File: config.mk
export PLATFORM = ihp-sg13g2
export DESIGN_NAME = screen_sequencer
export DESIGN_NICKNAME = d
export VERILOG_FILES = /design/src/rtl/screen_sequencer.sv
export SDC_FILE = /design/constraint.sdc
export NUM_CORES = 1
export LEC_CHECK = 0
export ABC_AREA = 0
export BUFFER_PORTS_ARGS = -buffer_cell sg13g2_buf_4
export CAP_MARGIN = 20
export CORE_ASPECT_RATIO = 0.75
export CORE_MARGIN = 20
export CORE_UTILIZATION = 35
export DETAILED_ROUTE_END_ITERATION = 7
export HOLD_SLACK_MARGIN = 0.15
export PLACE_DENSITY = 0.71
export SLEW_MARGIN = 10
export SYNTH_ARGS = -nofsm -noshare
export SYNTH_HDL_FRONTEND = slang
export SYNTH_SLANG_ARGS = --single-unit
File: constraint.sdc
create_clock -name clk -period 1.45 [get_ports clk]
set_input_delay 0.0725 -clock clk [delete_from_list [all_inputs] [get_ports clk]]
set_output_delay 0.0725 -clock clk [all_outputs]
set_load 0.01 [all_outputs]
File: src/rtl/screen_sequencer.sv
// screen_sequencer
//   Chooses which full-screen renderer drives the VGA output: start screen,
//   game field, player-1-won or player-2-won. Game events are latched as a
//   pending request and applied only on a frame edge, which is the rising
//   edge of vblnk_in, so the visible picture never tears. A win screen goes
//   back to START after WIN_FRAMES frame edges or on a button press.
//
// Ports
//   clk        pixel clock
//   rst        asynchronous reset, active-low
//   start_btn  start/continue button (level, synchronised, debounced)
//   p1_win     one-cycle pulse: player 1 won
//   p2_win     one-cycle pulse: player 2 won
//   vblnk_in   vertical blank of the aligned draw-stage timing
//   rgb_start  pixel from the start-screen stage
//   rgb_game   pixel from the game-field stage
//   rgb_p1     pixel from the player-1-won stage
//   rgb_p2     pixel from the player-2-won stage
//   rgb_out    selected pixel, registered (1-cycle latency)
//   screen     current state: 0=START 1=GAME 2=P1_WON 3=P2_WON
//   game_en    high only in GAME
//   frame_cnt  frame edges elapsed in the current win state
module screen_sequencer #(
    parameter int unsigned WIN_FRAMES = 600,
    parameter int unsigned CNT_W      = 16
) (
    input  logic             clk,
    input  logic             rst,
    input  logic             start_btn,
    input  logic             p1_win,
    input  logic             p2_win,
    input  logic             vblnk_in,
    input  logic [11:0]      rgb_start,
    input  logic [11:0]      rgb_game,
    input  logic [11:0]      rgb_p1,
    input  logic [11:0]      rgb_p2,
    output logic [11:0]      rgb_out,
    output logic [1:0]       screen,
    output logic             game_en,
    output logic [CNT_W-1:0] frame_cnt
);

    typedef enum logic [1:0] {
        S_START  = 2'd0,
        S_GAME   = 2'd1,
        S_P1_WON = 2'd2,
        S_P2_WON = 2'd3
    } state_t;

    typedef enum logic [2:0] {
        R_NONE,
        R_GAME,
        R_P1,
        R_P2,
        R_START
    } req_t;

    state_t           state;
    state_t           state_nxt;
    req_t             req;
    req_t             req_eff;
    req_t             req_nxt;
    logic             vblnk_q;
    logic             start_q;
    logic             fe;
    logic             bp;
    logic [CNT_W-1:0] cnt_inc;
    logic [CNT_W-1:0] cnt_nxt;
    logic [11:0]      rgb_sel;

    always_comb begin
        fe      = vblnk_in & ~vblnk_q;
        bp      = start_btn & ~start_q;
        cnt_inc = frame_cnt + CNT_W'(1);

        // A request already pending wins over anything arriving this cycle;
        // otherwise this cycle's event is merged in so that an event
        // coinciding with the frame edge is applied at that same edge.
        req_eff = req;
        if (req == R_NONE) begin
            case (state)
                S_START: if (bp) req_eff = R_GAME;
                S_GAME: begin
                    if (p1_win)      req_eff = R_P1;
                    else if (p2_win) req_eff = R_P2;
                end
                default: if (bp) req_eff = R_START;
            endcase
        end

        state_nxt = state;
        req_nxt   = req_eff;
        cnt_nxt   = frame_cnt;
        if (fe) begin
            req_nxt = R_NONE;
            if (req_eff != R_NONE) begin
                cnt_nxt = '0;
                case (req_eff)
                    R_GAME:  state_nxt = S_GAME;
                    R_P1:    state_nxt = S_P1_WON;
                    R_P2:    state_nxt = S_P2_WON;
                    default: state_nxt = S_START;
                endcase
            end else if (state == S_P1_WON || state == S_P2_WON) begin
                if (cnt_inc == CNT_W'(WIN_FRAMES)) begin
                    state_nxt = S_START;
                    cnt_nxt   = '0;
                end else begin
                    cnt_nxt = cnt_inc;
                end
            end
        end

        case (state)
            S_START:  rgb_sel = rgb_start;
            S_GAME:   rgb_sel = rgb_game;
            S_P1_WON: rgb_sel = rgb_p1;
            default:  rgb_sel = rgb_p2;
        endcase
    end

    // screen/game_en are loaded from the next state so they change on the
    // same edge as the state register; rgb_out uses the present state, so
    // the new screen's pixels appear one cycle after the frame edge.
    always_ff @(posedge clk or negedge rst) begin
        if (!rst) begin
            state     <= S_START;
            req       <= R_NONE;
            frame_cnt <= '0;
            vblnk_q   <= 1'b0;
            start_q   <= 1'b0;
            rgb_out   <= '0;
            screen    <= 2'd0;
            game_en   <= 1'b0;
        end else begin
            state     <= state_nxt;
            req       <= req_nxt;
            frame_cnt <= cnt_nxt;
            vblnk_q   <= vblnk_in;
            start_q   <= start_btn;
            rgb_out   <= rgb_sel;
            screen    <= state_nxt;
            game_en   <= (state_nxt == S_GAME);
        end
    end

endmodule

After elaboration in Yosys (flattened, before gate mapping)

Index checks and enable logic that the tools add are counted.

Word-level logic and storage cells: 42
Output and inout port bits: 31
Bits of input ports: 54
Register bits: 36

Add/subtract/negate cells: 1
Reduce and logical (&&, ||, !) cells: 6
Equal/unequal tests: 8
Muxes and demuxes: 16
Bitwise logic cells: 4

Operators with widths:

| cell                                                                    | count |
|---|---|
| 16-bit two-way mux                                                      | 3 |
| 12-bit case mux with 3 select lines                                     | 1 |
| 3-bit two-way mux                                                       | 6 |
| 16-bit by 1-bit adder with 16-bit output, second input constant         | 1 |
| 16-bit by 10-bit equality test with 1-bit output, second input constant | 1 |
| 2-bit two-way mux                                                       | 4 |
| 3-bit by 2-bit equality test with 1-bit output, second input constant   | 2 |
| 2-bit case mux with 3 select lines                                      | 1 |
| 3-bit case mux with 2 select lines                                      | 1 |
| 2-bit by 1-bit equality test with 1-bit output, second input constant   | 2 |
| 2-bit equality test, second input constant                              | 2 |
| 3-bit by 1-bit equality test with 1-bit output, second input constant   | 1 |
| 3-bit zero test                                                         | 1 |
| 3-bit nonzero test                                                      | 1 |
| 1-bit bitwise AND                                                       | 2 |
| 2-bit zero test                                                         | 1 |
| 1-bit NOT                                                               | 2 |
| 2-bit AND reduction                                                     | 1 |
| 2-bit nonzero test                                                      | 1 |
| 1-bit logical OR                                                        | 1 |

Depth between registers and ports, before layout

Gate-level depths: netlist of run 1.

Depth in word-level cells: 10
Gate-level depth with buffers: 8
Depth with buffers taken out: 6

Worst setup path after synthesis of run 1

OpenSTA, ideal clock, no wires.

Path type: register to register
Start point: register frame_cnt[0]
End point: register frame_cnt[9]
Arrival: 1.204 ns
Setup time: 0.125 ns
Data required time: 1.325 ns
Setup slack: 0.121 ns
Clock period less this slack: 1.329 ns
Cell stages (with the launch flop): 8
Path buffers: 1
Path through: dfrbpq_1 nand3_1 buf_4 nor4_2 nand4_1 a221oi_1 or3_2 a22oi_1

Word-level cells in the longest chain between the ends: 5

RTL lines:

| what                                             | line | RTL |
|---|---|---|
| from (decl)                                      | 40   | `output logic [CNT_W-1:0] frame_cnt` |
| from (signal assigned)                           | 138  | `frame_cnt <= cnt_nxt;` |
| 16-bit by 1-bit adder with 16-bit output (*)     | 74   | `cnt_inc = frame_cnt + CNT_W'(1);` |
| 16-bit by 10-bit equality test with 1-bit output | 105  | `if (cnt_inc == CNT_W'(WIN_FRAMES)) begin` |
| 16-bit two-way mux (*)                           | 105  |  |
| 16-bit two-way mux (*)                           | 104  | `end else if (state == S_P1_WON \|\| state == S_P2_WON) begin` |
| 16-bit two-way mux (*)                           | 96   | `if (req_eff != R_NONE) begin` |

Every way passes the cells marked *; elsewhere a longest branch is shown, timed or not. The select of a mux whose other input is x is not followed.
A chain may end at the register's enable or synchronous reset.

Worst setup path after layout of run 1

Start point: register state[1]
End point: register rgb_out[9]

Word-level cells in the longest chain between the ends: 2
Elaborated cells on any way between the ends: 4
Those cells by class: 2 x eq/ne; 1 x mux; 1 x reduce/logical

RTL lines:

| what                                              | line | RTL |
|---|---|---|
| from (decl)                                       | 58   | `state_t state;` |
| from (signal assigned)                            | 136  | `state <= state_nxt;` |
| 2-bit equality test, or another cell as far along | 114  | `case (state)` |
| 12-bit case mux with 3 select lines (*)           | 114  |  |
| named net rgb_sel[9]                              | 69   | `logic [11:0] rgb_sel;` |
| to (signal assigned)                              | 141  | `rgb_out <= rgb_sel;` |
| to (decl)                                         | 37   | `output logic [11:0] rgb_out,` |

Mark *: on every way through the listed nets, which the timed path passes. The rest lies on a longest branch.

==> impl_metrics.xml, run 1 <==
<?xml version="1.0" encoding="UTF-8"?>
<metrics>
  <group name="status">
    <metric name="status" unit="">finished, final reports clean</metric>
  </group>
  <group name="drt">
    <metric name="drtAntennaViolNets" unit="">0</metric>
    <metric name="num_vias" unit="">2065</metric>
    <metric name="drcViolationCount" unit="">0</metric>
    <metric name="detailedRoute.firstIterationViolations" unit="">112</metric>
    <metric name="route.final.wire_length" unit="µm">10390</metric>
    <metric name="detailedRoute.firstPassIterationCount" unit="">4</metric>
    <metric name="drt-wirelength-per-cell" unit="µm">30.45</metric>
    <metric name="drt-vias-per-instance" unit="">6.056</metric>
  </group>
  <group name="synth">
    <metric name="synth_top_area_cell" unit="">sg13g2_dfrbpq_1</metric>
    <metric name="average_cell_area_after_synthesis" unit="µm²">19.18</metric>
    <metric name="syn_inst" unit="">186</metric>
    <metric name="cell_area_synth" unit="µm²">3567</metric>
    <metric name="synth_top_cell_area_share" unit="%">49.44</metric>
    <metric name="synth_seq_cells" unit="">36</metric>
    <metric name="synthesis.yosys.warnings" unit="">1</metric>
    <metric name="synth.cells.most_frequent" unit="">36 x sg13g2_dfrbpq_1, 23 x sg13g2_o21ai_1, 16 x sg13g2_nand2_1</metric>
    <metric name="synth_seq_area_share" unit="%">49.44</metric>
    <metric name="synth_cell_types" unit="">26</metric>
    <metric name="synthTopCellsByArea" unit="">sg13g2_dfrbpq_1 49%, sg13g2_mux4_1 13%, sg13g2_o21ai_1 5.8%</metric>
    <metric name="post-synth-top-count-cell" unit="">sg13g2_dfrbpq_1</metric>
    <metric name="synth_fp_nets" unit="">240</metric>
    <metric name="yosys_most_used_dff" unit="">sg13g2_dfrbpq_1</metric>
  </group>
  <group name="pwr">
    <metric name="clockPowerShare" unit="%">12.5</metric>
    <metric name="comb_power_share" unit="%">41.0</metric>
    <metric name="tot_pwr" unit="mW">3.973</metric>
    <metric name="static-leakage-power" unit="nW">304.5</metric>
    <metric name="seqPwrFrac" unit="%">46.4</metric>
    <metric name="cellPowerDensity" unit="nW/µm²">710.3</metric>
    <metric name="ir_drop" unit="mV">9.173</metric>
    <metric name="power.switching" unit="mW">1.015</metric>
    <metric name="swShare" unit="%">25.56</metric>
    <metric name="p_int" unit="mW">2.957</metric>
  </group>
  <group name="timing">
    <metric name="postLayoutSetupSlackWorst" unit="ns">0.06075</metric>
    <metric name="setup_repair_after_global_routing_missed_its_margin" unit="">no</metric>
    <metric name="report.final.hold_viol_count" unit="">0</metric>
    <metric name="final-max-slew-violation-count" unit="">0</metric>
    <metric name="layout_worst_path_cycle_share" unit="%">95.81</metric>
    <metric name="clock-skew-final" unit="ns">0.008493</metric>
    <metric name="finalSetupTns" unit="ns">0</metric>
    <metric name="fin_hold_ws" unit="ns">0.2113</metric>
    <metric name="finalSetupViolations" unit="">0</metric>
    <metric name="timing.fmax" unit="MHz">719.8</metric>
    <metric name="maxSlewHeadroom" unit="%">87.79</metric>
    <metric name="shortest_period_the_worst_path_allows" unit="ns">1.389</metric>
    <metric name="pins_over_their_fanout_limit" unit="">0</metric>
    <metric name="worst_margin_slew" unit="ns">0.3062</metric>
  </group>
  <group name="die">
    <metric name="core_area" unit="µm²">9660</metric>
    <metric name="die_height" unit="µm">127.4</metric>
    <metric name="io_pins" unit="">85</metric>
    <metric name="n_tap_cell" unit="">0</metric>
    <metric name="die_area" unit="µm²">19950</metric>
    <metric name="die_w" unit="µm">156.6</metric>
    <metric name="floorplan.rows" unit="">22</metric>
    <metric name="start_util" unit="%">36.93</metric>
  </group>
  <group name="clock_network">
    <metric name="cts.sink_count" unit="">36</metric>
    <metric name="root_buffer" unit="">sg13g2_buf_4</metric>
    <metric name="clkLatencyLatePin" unit="ns">0.23</metric>
    <metric name="clock_path_buffers" unit="">2</metric>
    <metric name="tritoncts" unit="">built</metric>
    <metric name="tritoncts.num_buffers" unit="">9</metric>
    <metric name="ctsHtreeMaxLevel" unit="">3</metric>
    <metric name="worst_setup_hold_path_clk_slew" unit="ns">0.05</metric>
  </group>
  <group name="placement">
    <metric name="io_buffer_count" unit="">84</metric>
    <metric name="routabilityCongestion" unit="">0.4631</metric>
    <metric name="placed_cells" unit="">299</metric>
    <metric name="hpwl" unit="µm">7914</metric>
    <metric name="dp_worst_setup_slack" unit="ns">0.1057</metric>
    <metric name="postPlaceCellArea" unit="µm²">4970</metric>
  </group>
  <group name="finish">
    <metric name="fillers" unit="">494</metric>
    <metric name="final_layout_size_suffix_gt1_share" unit="%">30.21</metric>
    <metric name="utilization" unit="%">57.91</metric>
    <metric name="fin_nets" unit="">393</metric>
    <metric name="post_layout_nonfiller_instances" unit="">341</metric>
    <metric name="n_antenna_cell" unit="">0</metric>
    <metric name="stdcell_area" unit="µm²">5594</metric>
    <metric name="syn_to_final_growth" unit="%">56.82</metric>
  </group>
  <group name="setup_path">
    <metric name="worstPathRequired" unit="ns">1.57</metric>
    <metric name="type_of_the_setup_path_with_the_least_slack" unit="">register to register</metric>
    <metric name="start_kind" unit="">register</metric>
    <metric name="end_kind" unit="">register</metric>
    <metric name="worstPathMaxFanout" unit="">8</metric>
    <metric name="critical_path_arrival" unit="ns">1.51</metric>
  </group>
  <group name="global_routing">
    <metric name="grt_pass1_vias" unit="">2102</metric>
    <metric name="antenna_found_initial" unit="">0</metric>
    <metric name="globalRoute.totalOverflow" unit="">0</metric>
    <metric name="pin_count_of_the_biggest_net_entering_global_routing" unit="">9</metric>
    <metric name="track_usage" unit="%">7.228</metric>
    <metric name="grt_pass1_wl" unit="µm">15400</metric>
  </group>
  <group name="worst_hold_path">
    <metric name="worst_hold_check_path_type" unit="">input port to async pin</metric>
  </group>
  <group name="run">
    <metric name="cap_violations" unit="">0</metric>
  </group>
</metrics>
==> repair_timing <==
action,4_1_cts,5_1_grt
hold endpoints to repair,17,0
gates resized for setup,0,3
setup buffers,0,1
hold buffers,28,0
setup endpoints to repair,0,9
==> cells in the final DEF, fill, tap and decap left out, drive strengths merged <==
cell type	n
buf	132
dfrbpq	36
dlygate4sd3	28
o21ai	23
nand2	16
nor2	14
mux4	12
inv	9
a21o	9
nand3	7
nor3	7
nor4	7
nand4	6
nand2b	6
nand3b	5
a21oi	5
a22oi	5
nor2b	4
or4	3
or3	3
and2	2
a221oi	1
or2	1
==> worst paths after layout <==
| check | to | slack [ns] | depth (start not counted) | start |
|---|---|---|---|---|
| min in group clk | req[0] | 0.24 | 5 | p2_win |
| max in group asynchronous | rgb_out[6] | 1.00 | 3 | rst |
| worst max-delay path | rgb_out[9] | 0.06 | 4 | state[1] |
| worst min-delay path | start_q | 0.21 | 2 | rst |
| worst max register to register | rgb_out[9] | 0.06 | 4 | state[1] |
| worst min register to register | frame_cnt[15] | 0.36 | 2 | frame_cnt[15] |
==> flip-flops by register name, summed over array words and instances (netlist names) <==
name       cells
state          2
game_en        1
start_q        1
rgb_out       12
vblnk_q        1
req            3
frame_cnt     16
==> final cells by class <==
type                            count  area (µm²)  area share [%]
Timing Repair Buffer              151        1969           35.19
Sequential cell                    36        1764           31.53
Multi-Input combinational cell    136        1682           30.07
Clock buffer                        9       130.6           2.335
Inverter                            5       27.22          0.4865
Clock inverter                      4       21.77          0.3892
==> power groups by stage <==
stage / Sequential, mW / Combinational, mW / Clock, mW
5_1_grt: 1.87 / 1.73 / 0.541
4_1_cts: 1.84 / 1.61 / 0.491
3_3_place_gp: 1.85 / 1.39 / 0
6_report: 1.84 / 1.63 / 0.498
2_1_floorplan: 1.89 / 0.762 / 0
3_5_place_dp: 1.86 / 1.40 / 0
==> critical path: stages (launching register included) <==
cell and delay [ns]:
sg13g2_dfrbpq_1 0.26, sg13g2_buf_1 0.23, sg13g2_buf_2 0.22, sg13g2_mux4_1 0.17
sg13g2_dlygate4sd3_1 0.39
==> cell families (layout without fill, tap and decap cells) <==
kind of cell | count (synthesis) | in the layout | synth area share (%)
flip-flops | 36 | 36 | 49.44
AO/OA/AOI/OAI | 43 | 43 | 12.25
AND/OR/NAND/NOR | 81 | 81 | 22.08
multiplexers | 12 | 12 | 12.82
buffers and inverters | 14 | 169 | 3.408
==> layer usage <==
metal   vias up  global-route usage (%)  wire (µm)
Metal1     1049                       -          -
Metal2      968                   21.05       6316
Metal3       48                   9.130       3738
Metal4        0                  0.3289        329
Metal5        -                       0          0
(Power assumes the default switching activity.)
==> run 2: changes to the inputs <==
PLACE_DENSITY = 0.57   (was 0.71)
==> run 2 against run 1 <==
Register-to-register slack better by 0.03 ns. Critical path depth is 6 higher. Count of clock-buffer cells in the layout stayed put. Final area is 2.8% higher. Via count is 1.8% lower. Sequential power hardly changed. Sequential share of layout area is 0.86 points lower. First-iteration DRC count is 41% lower. Clock skew hardly changed. Cell count is 2.1% higher. Maximum frequency is 1.3% higher.
==> impl_metrics.xml, run 2 (synthesized netlist as in run 1, its figures left out) <==
<?xml version="1.0" encoding="UTF-8"?>
<metrics>
  <group name="pwr">
    <metric name="comb_power_share" unit="%">40.0</metric>
    <metric name="seqPwrFrac" unit="%">47.7</metric>
    <metric name="ir_drop" unit="mV">5.158</metric>
    <metric name="static-leakage-power" unit="nW">294.7</metric>
    <metric name="cellPowerDensity" unit="nW/µm²">671.5</metric>
    <metric name="clockPowerShare" unit="%">12.2</metric>
    <metric name="p_int" unit="mW">2.903</metric>
    <metric name="power.switching" unit="mW">0.9574</metric>
    <metric name="swShare" unit="%">24.80</metric>
  </group>
  <group name="finish">
    <metric name="final_layout_size_suffix_gt1_share" unit="%">30.17</metric>
    <metric name="number_of_flip_flops_under_the_largest_register_name" unit="">16</metric>
    <metric name="n_antenna_cell" unit="">0</metric>
    <metric name="top_regs" unit="">frame_cnt: 16 flops, rgb_out: 12 flops, req: 3 flops</metric>
    <metric name="layout.cells.most_common" unit="">sg13g2_buf_4</metric>
    <metric name="post_layout_nonfiller_instances" unit="">348</metric>
    <metric name="fin_nets" unit="">400</metric>
    <metric name="top_register" unit="">frame_cnt</metric>
    <metric name="layout_common_cells" unit="">93 x sg13g2_buf_4, 39 x sg13g2_dlygate4sd3_1, 36 x sg13g2_dfrbpq_1</metric>
    <metric name="stdcell_area" unit="µm²">5750</metric>
    <metric name="syn_to_final_growth" unit="%">61.19</metric>
    <metric name="fillers" unit="">503</metric>
  </group>
  <group name="setup_path">
    <metric name="start_kind" unit="">input port</metric>
    <metric name="end_kind" unit="">register</metric>
    <metric name="number_of_cell_instances_on_the_worst_register_to_register_path" unit="">4</metric>
    <metric name="type_of_the_setup_path_with_the_least_slack" unit="">input port to register</metric>
    <metric name="worstPathMaxFanout" unit="">6</metric>
    <metric name="worstPathRequired" unit="ns">1.54</metric>
    <metric name="critical_path_arrival" unit="ns">1.46</metric>
  </group>
  <group name="global_routing">
    <metric name="track_usage" unit="%">7.015</metric>
    <metric name="pin_count_of_the_biggest_net_entering_global_routing" unit="">9</metric>
    <metric name="antenna_found_initial" unit="">0</metric>
    <metric name="grt_pass1_vias" unit="">2170</metric>
    <metric name="grt_pass1_wl" unit="µm">15170</metric>
    <metric name="globalRoute.totalOverflow" unit="">0</metric>
  </group>
  <group name="clock_network">
    <metric name="clkLatencyLatePin" unit="ns">0.22</metric>
    <metric name="ctsHtreeMaxLevel" unit="">3</metric>
    <metric name="root_buffer" unit="">sg13g2_buf_4</metric>
    <metric name="tritoncts.num_buffers" unit="">9</metric>
    <metric name="cts.sink_count" unit="">36</metric>
    <metric name="clock_path_buffers" unit="">2</metric>
    <metric name="tritoncts" unit="">built</metric>
    <metric name="worst_setup_hold_path_clk_slew" unit="ns">0.04</metric>
  </group>
  <group name="timing">
    <metric name="clock-skew-final" unit="ns">0.008836</metric>
    <metric name="finalSetupViolations" unit="">0</metric>
    <metric name="layout_worst_path_cycle_share" unit="%">94.61</metric>
    <metric name="report.final.hold_viol_count" unit="">0</metric>
    <metric name="shortest_period_the_worst_path_allows" unit="ns">1.372</metric>
    <metric name="pins_over_their_fanout_limit" unit="">0</metric>
    <metric name="maxSlewHeadroom" unit="%">88.29</metric>
    <metric name="timing.fmax" unit="MHz">729.0</metric>
    <metric name="final-max-slew-violation-count" unit="">0</metric>
    <metric name="worst_margin_slew" unit="ns">0.2936</metric>
  </group>
  <group name="drt">
    <metric name="routed-wl-metal3" unit="µm">3889</metric>
    <metric name="route.layer.metal2.wl" unit="µm">5911</metric>
    <metric name="num_vias" unit="">2028</metric>
    <metric name="detailedRoute.firstIterationViolations" unit="">66</metric>
    <metric name="drtAntennaViolNets" unit="">0</metric>
    <metric name="drt-wirelength-per-cell" unit="µm">28.98</metric>
    <metric name="detailedRoute.firstPassIterationCount" unit="">4</metric>
    <metric name="drcViolationCount" unit="">0</metric>
    <metric name="route.metal4.wl" unit="µm">266</metric>
    <metric name="route.final.wire_length" unit="µm">10080</metric>
    <metric name="drt-vias-per-instance" unit="">5.828</metric>
  </group>
  <group name="die">
    <metric name="die_height" unit="µm">127.4</metric>
    <metric name="io_pins" unit="">85</metric>
    <metric name="start_util" unit="%">36.93</metric>
    <metric name="die_area" unit="µm²">19950</metric>
    <metric name="die_w" unit="µm">156.6</metric>
    <metric name="core_area" unit="µm²">9660</metric>
    <metric name="floorplan.rows" unit="">22</metric>
    <metric name="n_tap_cell" unit="">0</metric>
  </group>
  <group name="placement">
    <metric name="postPlaceCellArea" unit="µm²">4928</metric>
    <metric name="placed_cells" unit="">293</metric>
    <metric name="hpwl" unit="µm">7522</metric>
    <metric name="routabilityCongestion" unit="">0.4787</metric>
    <metric name="io_buffer_count" unit="">84</metric>
  </group>
  <group name="worst_hold_path">
    <metric name="worst_hold_check_path_type" unit="">input port to register</metric>
    <metric name="worst_hold_path.num_cells" unit="">5</metric>
  </group>
  <group name="run">
    <metric name="cap_violations" unit="">0</metric>
  </group>
  <group name="status">
    <metric name="status" unit="">finished, final reports clean</metric>
  </group>
</metrics>
[run 2: changes by cell type in the layout (fill, tap and decap cells not counted)]
cell / change
sg13g2_buf_1: -5
sg13g2_nor2b_1: -1
sg13g2_buf_2: +1
sg13g2_dlygate4sd3_1: +11
sg13g2_nor2b_2: +1
[run 2: power by group through the flow]
stage | clock, mW | combinational, mW | sequential, mW
3_3_place_gp | 0 | 1.39 | 1.85
6_report | 0.472 | 1.55 | 1.84
3_5_place_dp | 0 | 1.39 | 1.86
2_1_floorplan | 0 | 0.762 | 1.89
4_1_cts | 0.489 | 1.55 | 1.84
5_1_grt | 0.524 | 1.67 | 1.86
[run 2: final cells by class]
class	count	area [µm²]	area share [%]
Sequential cell	36	1764	30.67
Timing Repair Buffer	158	2121	36.89
Multi-Input combinational cell	136	1686	29.32
Clock inverter	4	21.77	0.3787
Clock buffer	9	130.6	2.272
Inverter	5	27.22	0.4733
[run 2: repair_timing]
action | CTS | global route
setup buffers | 0 | 3
resized for setup | 0 | 5
endpoints found under the hold margin | 19 | 0
hold buffers | 39 | 0
setup endpoints to repair | 0 | 10
[run 2: layer usage]
metal   part of all wire, %  vias up  global-route usage [%]
Metal1                    -     1055                       -
Metal2                   59      936                   19.07
Metal3                   39       35                   10.00
Metal4                  2.6        2                  0.1644
Metal5                 0.16        -                       0
[run 2: through the flow]
stage	hold slack (ns)	TNS, ns	total power [mW]	utilization, %	worst slack, ns
after floorplan	0.1047	0	2.655	-	0.1209
after global placement	0.1691	0	3.241	51.01	0.1067
final	0.2486	0	3.861	59.52	0.07822
after CTS	0.2444	0	3.882	59.18	0.02617
after detailed placement	0.1695	0	3.247	51.01	0.1015
after global routing	0.2666	-0.01415	4.051	59.52	-0.008041
[run 2: worst paths after layout]
kind	from	to	slack (ns)
max in group asynchronous	rst	frame_cnt[15]	0.72
min in group asynchronous	rst	frame_cnt[5]	0.42
max	start_btn	frame_cnt[15]	0.08
min reg2reg	vblnk_q	req[2]	0.35
max reg2reg	state[1]	rgb_out[9]	0.09
min	p2_win	req[0]	0.25
[run 2: worst max-delay path, stage by stage]
cell and delay [ns]:
sg13g2_dlygate4sd3_1 0.35, sg13g2_buf_4 0.09, sg13g2_nand2b_1 0.13, sg13g2_o21ai_1 0.21
sg13g2_o21ai_1 0.13, sg13g2_buf_1 0.10, sg13g2_nor2_2 0.14, sg13g2_buf_1 0.12
sg13g2_nand3b_1 0.08, sg13g2_o21ai_1 0.05
==> run 3: changes to the inputs <==
--- a/config.mk
+++ b/config.mk
@@ -13,2 +13,3 @@
 export CORE_UTILIZATION = 35
+export CTS_CLUSTER_DIAMETER = 80
 export DETAILED_ROUTE_END_ITERATION = 7
==> constraint.sdc (replaced) <==
create_clock -name clk -period 1.45 [get_ports clk]
set_input_delay 0.29 -clock clk [delete_from_list [all_inputs] [get_ports clk]]
set_output_delay 0.29 -clock clk [all_outputs]
set_load 0.01 [all_outputs]
==> run 3 against run 2 <==
Via count down 8.3%. Count of clock-buffer cells in the layout unchanged. First-iteration DRC count down 9.1%. Die area unchanged.
==> impl_metrics.xml, run 3 (synthesized netlist as in run 1, its figures left out) <==
<?xml version="1.0" encoding="UTF-8"?>
<metrics>
  <group name="status">
    <metric name="status" unit="">finished, final reports clean</metric>
  </group>
  <group name="pwr">
    <metric name="static-leakage-power" unit="nW">315.8</metric>
    <metric name="ir_drop" unit="mV">7.134</metric>
    <metric name="tot_pwr" unit="mW">3.713</metric>
    <metric name="cellPowerDensity" unit="nW/µm²">722.4</metric>
  </group>
  <group name="drt">
    <metric name="route.final.wire_length" unit="µm">9346</metric>
    <metric name="drt-wirelength-per-cell" unit="µm">30.05</metric>
    <metric name="drtAntennaViolNets" unit="">0</metric>
    <metric name="detailedRoute.firstPassIterationCount" unit="">4</metric>
    <metric name="route.metal4.wl" unit="µm">64</metric>
    <metric name="detailedRoute.firstIterationViolations" unit="">60</metric>
    <metric name="num_vias" unit="">1859</metric>
    <metric name="route.layer.metal2.wl" unit="µm">5342</metric>
    <metric name="routed-wl-metal3" unit="µm">3939</metric>
    <metric name="drt-vias-per-instance" unit="">5.977</metric>
    <metric name="drcViolationCount" unit="">0</metric>
  </group>
  <group name="timing">
    <metric name="maxSlewHeadroom" unit="%">88.31</metric>
    <metric name="worst_margin_slew" unit="ns">0.2931</metric>
    <metric name="shortest_period_the_worst_path_allows" unit="ns">1.361</metric>
    <metric name="pins_over_their_fanout_limit" unit="">0</metric>
    <metric name="final-max-slew-violation-count" unit="">0</metric>
    <metric name="postLayoutSetupSlackWorst" unit="ns">0.08901</metric>
    <metric name="report.final.hold_viol_count" unit="">0</metric>
    <metric name="timing.fmax" unit="MHz">734.8</metric>
    <metric name="clock-skew-final" unit="ns">0.007162</metric>
    <metric name="layout_worst_path_cycle_share" unit="%">93.86</metric>
    <metric name="setup_repair_after_global_routing_missed_its_margin" unit="">no</metric>
    <metric name="finalSetupTns" unit="ns">0</metric>
    <metric name="finalSetupViolations" unit="">0</metric>
  </group>
  <group name="placement">
    <metric name="routabilityCongestion" unit="">0.4782</metric>
    <metric name="hpwl" unit="µm">7568</metric>
    <metric name="io_buffer_count" unit="">84</metric>
    <metric name="dp_worst_setup_slack" unit="ns">0.05965</metric>
  </group>
  <group name="clock_network">
    <metric name="ctsHtreeMaxLevel" unit="">3</metric>
    <metric name="tritoncts.num_buffers" unit="">9</metric>
    <metric name="root_buffer" unit="">sg13g2_buf_4</metric>
    <metric name="clock_path_buffers" unit="">2</metric>
    <metric name="cts.sink_count" unit="">36</metric>
    <metric name="tritoncts" unit="">built</metric>
    <metric name="clkLatencyLatePin" unit="ns">0.23</metric>
    <metric name="worst_setup_hold_path_clk_slew" unit="ns">0.05</metric>
  </group>
  <group name="global_routing">
    <metric name="grt_pass1_vias" unit="">1988</metric>
    <metric name="track_usage" unit="%">6.512</metric>
    <metric name="pin_count_of_the_biggest_net_entering_global_routing" unit="">9</metric>
    <metric name="antenna_found_initial" unit="">0</metric>
    <metric name="grt_pass1_wl" unit="µm">13960</metric>
    <metric name="globalRoute.totalOverflow" unit="">0</metric>
  </group>
  <group name="finish">
    <metric name="final_layout_size_suffix_gt1_share" unit="%">33.12</metric>
    <metric name="number_of_flip_flops_under_the_largest_register_name" unit="">16</metric>
    <metric name="layout_common_cells" unit="">93 x sg13g2_buf_4, 36 x sg13g2_dfrbpq_1, 30 x sg13g2_buf_1</metric>
    <metric name="layout.cells.most_common" unit="">sg13g2_buf_4</metric>
    <metric name="top_regs" unit="">frame_cnt: 16 flops, rgb_out: 12 flops, req: 3 flops</metric>
    <metric name="top_register" unit="">frame_cnt</metric>
    <metric name="fin_nets" unit="">363</metric>
    <metric name="syn_to_final_growth" unit="%">44.10</metric>
    <metric name="fillers" unit="">560</metric>
    <metric name="n_antenna_cell" unit="">0</metric>
  </group>
  <group name="setup_path">
    <metric name="type_of_the_setup_path_with_the_least_slack" unit="">input port to register</metric>
    <metric name="critPathMostFrequentCell" unit="">sg13g2_o21ai_1</metric>
    <metric name="worstPathMaxFanout" unit="">7</metric>
    <metric name="cpPeakStageDelay" unit="ns">0.35</metric>
    <metric name="critical_path.cell_chain" unit="">dlygate4sd3_1 -&gt; buf_4 -&gt; nor2b_1 -&gt; o21ai_1 -&gt; buf_2 -&gt; nor2_2 -&gt; nand4_1 -&gt; o21ai_1</metric>
    <metric name="sum_of_buffers_and_inverters_on_the_critical_path" unit="">3</metric>
    <metric name="worstPathRequired" unit="ns">1.55</metric>
    <metric name="critical_path_arrival" unit="ns">1.46</metric>
    <metric name="start_kind" unit="">input port</metric>
    <metric name="end_kind" unit="">register</metric>
    <metric name="slowest_cell_on_the_critical_path" unit="">sg13g2_dlygate4sd3_1</metric>
    <metric name="crit_family" unit="">buffers and inverters</metric>
  </group>
  <group name="die">
    <metric name="start_util" unit="%">36.93</metric>
    <metric name="die_w" unit="µm">156.6</metric>
    <metric name="die_height" unit="µm">127.4</metric>
    <metric name="n_tap_cell" unit="">0</metric>
    <metric name="core_area" unit="µm²">9660</metric>
    <metric name="floorplan.rows" unit="">22</metric>
    <metric name="io_pins" unit="">85</metric>
    <metric name="die_area" unit="µm²">19950</metric>
  </group>
  <group name="run">
    <metric name="cap_violations" unit="">0</metric>
  </group>
  <group name="worst_hold_path">
    <metric name="worst_hold_check_path_type" unit="">input port to async pin</metric>
  </group>
</metrics>
run 3: worst paths after layout:
path,start,endpoint,slack (ns),cells after the start
max in group asynchronous,rst,rgb_out[5],0.77,3
min in group clk,rgb_game[4],rgb_out[4],0.32,2
hold reg to reg,vblnk_q,req[2],0.34,2
hold / removal,rst,frame_cnt[7],0.27,1
setup / recovery,vblnk_in,frame_cnt[7],0.09,8
setup reg to reg,frame_cnt[6],frame_cnt[14],0.12,7
run 3: report_power, final:
group	internal [mW]	switching [mW]	total, mW
clock network	0.236	0.247	0.483
logic	0.795	0.599	1.39
registers	1.73	0.104	1.84
total	2.76	0.950	3.71
run 3: timing repair:
action,in CTS,in global routing
endpoints found under the hold margin,2,0
setup buffers,0,1
resized for setup,0,1
endpoints found under the setup margin,0,5
hold buffers,2,0
run 3: worst reg2reg max path, stage delays in order (launching register included):
cell,delay [ns]
sg13g2_dfrbpq_1,0.23
sg13g2_nand3_1,0.16
sg13g2_buf_1,0.13
sg13g2_nor4_2,0.10
sg13g2_buf_1,0.16
sg13g2_nand4_1,0.17
sg13g2_a21o_1,0.16
sg13g2_a21o_1,0.11
run 3: area by class of cell:
type	count	area, µm²	share of cell area [%]
Sequential cell	36	1764	34.31
Multi-Input combinational cell	136	1682	32.72
Timing Repair Buffer	121	1515	29.47
Clock buffer	9	130.6	2.541
Inverter	5	27.22	0.5295
Clock inverter	4	21.77	0.4236
run 3: metrics by stage:
step	cell area [µm²]	instances	util, %	hold WS (ns)
after floorplan	3567	186	-	0.3064
after global placement	4946	295	51.20	0.3252
after detailed placement	4946	295	51.20	0.3269
after CTS	5131	310	53.12	0.2701
after global routing	5140	311	53.21	0.2562
final	5140	311	53.21	0.2705
run 3: routing by layer:
layer | up-vias | part of all wire, % | global-route usage, %
Metal1 | 984 | - | -
Metal2 | 861 | 57 | 16.89
Metal3 | 14 | 42 | 10.02
Metal4 | 0 | 0.68 | 0
Metal5 | - | 0 | 0
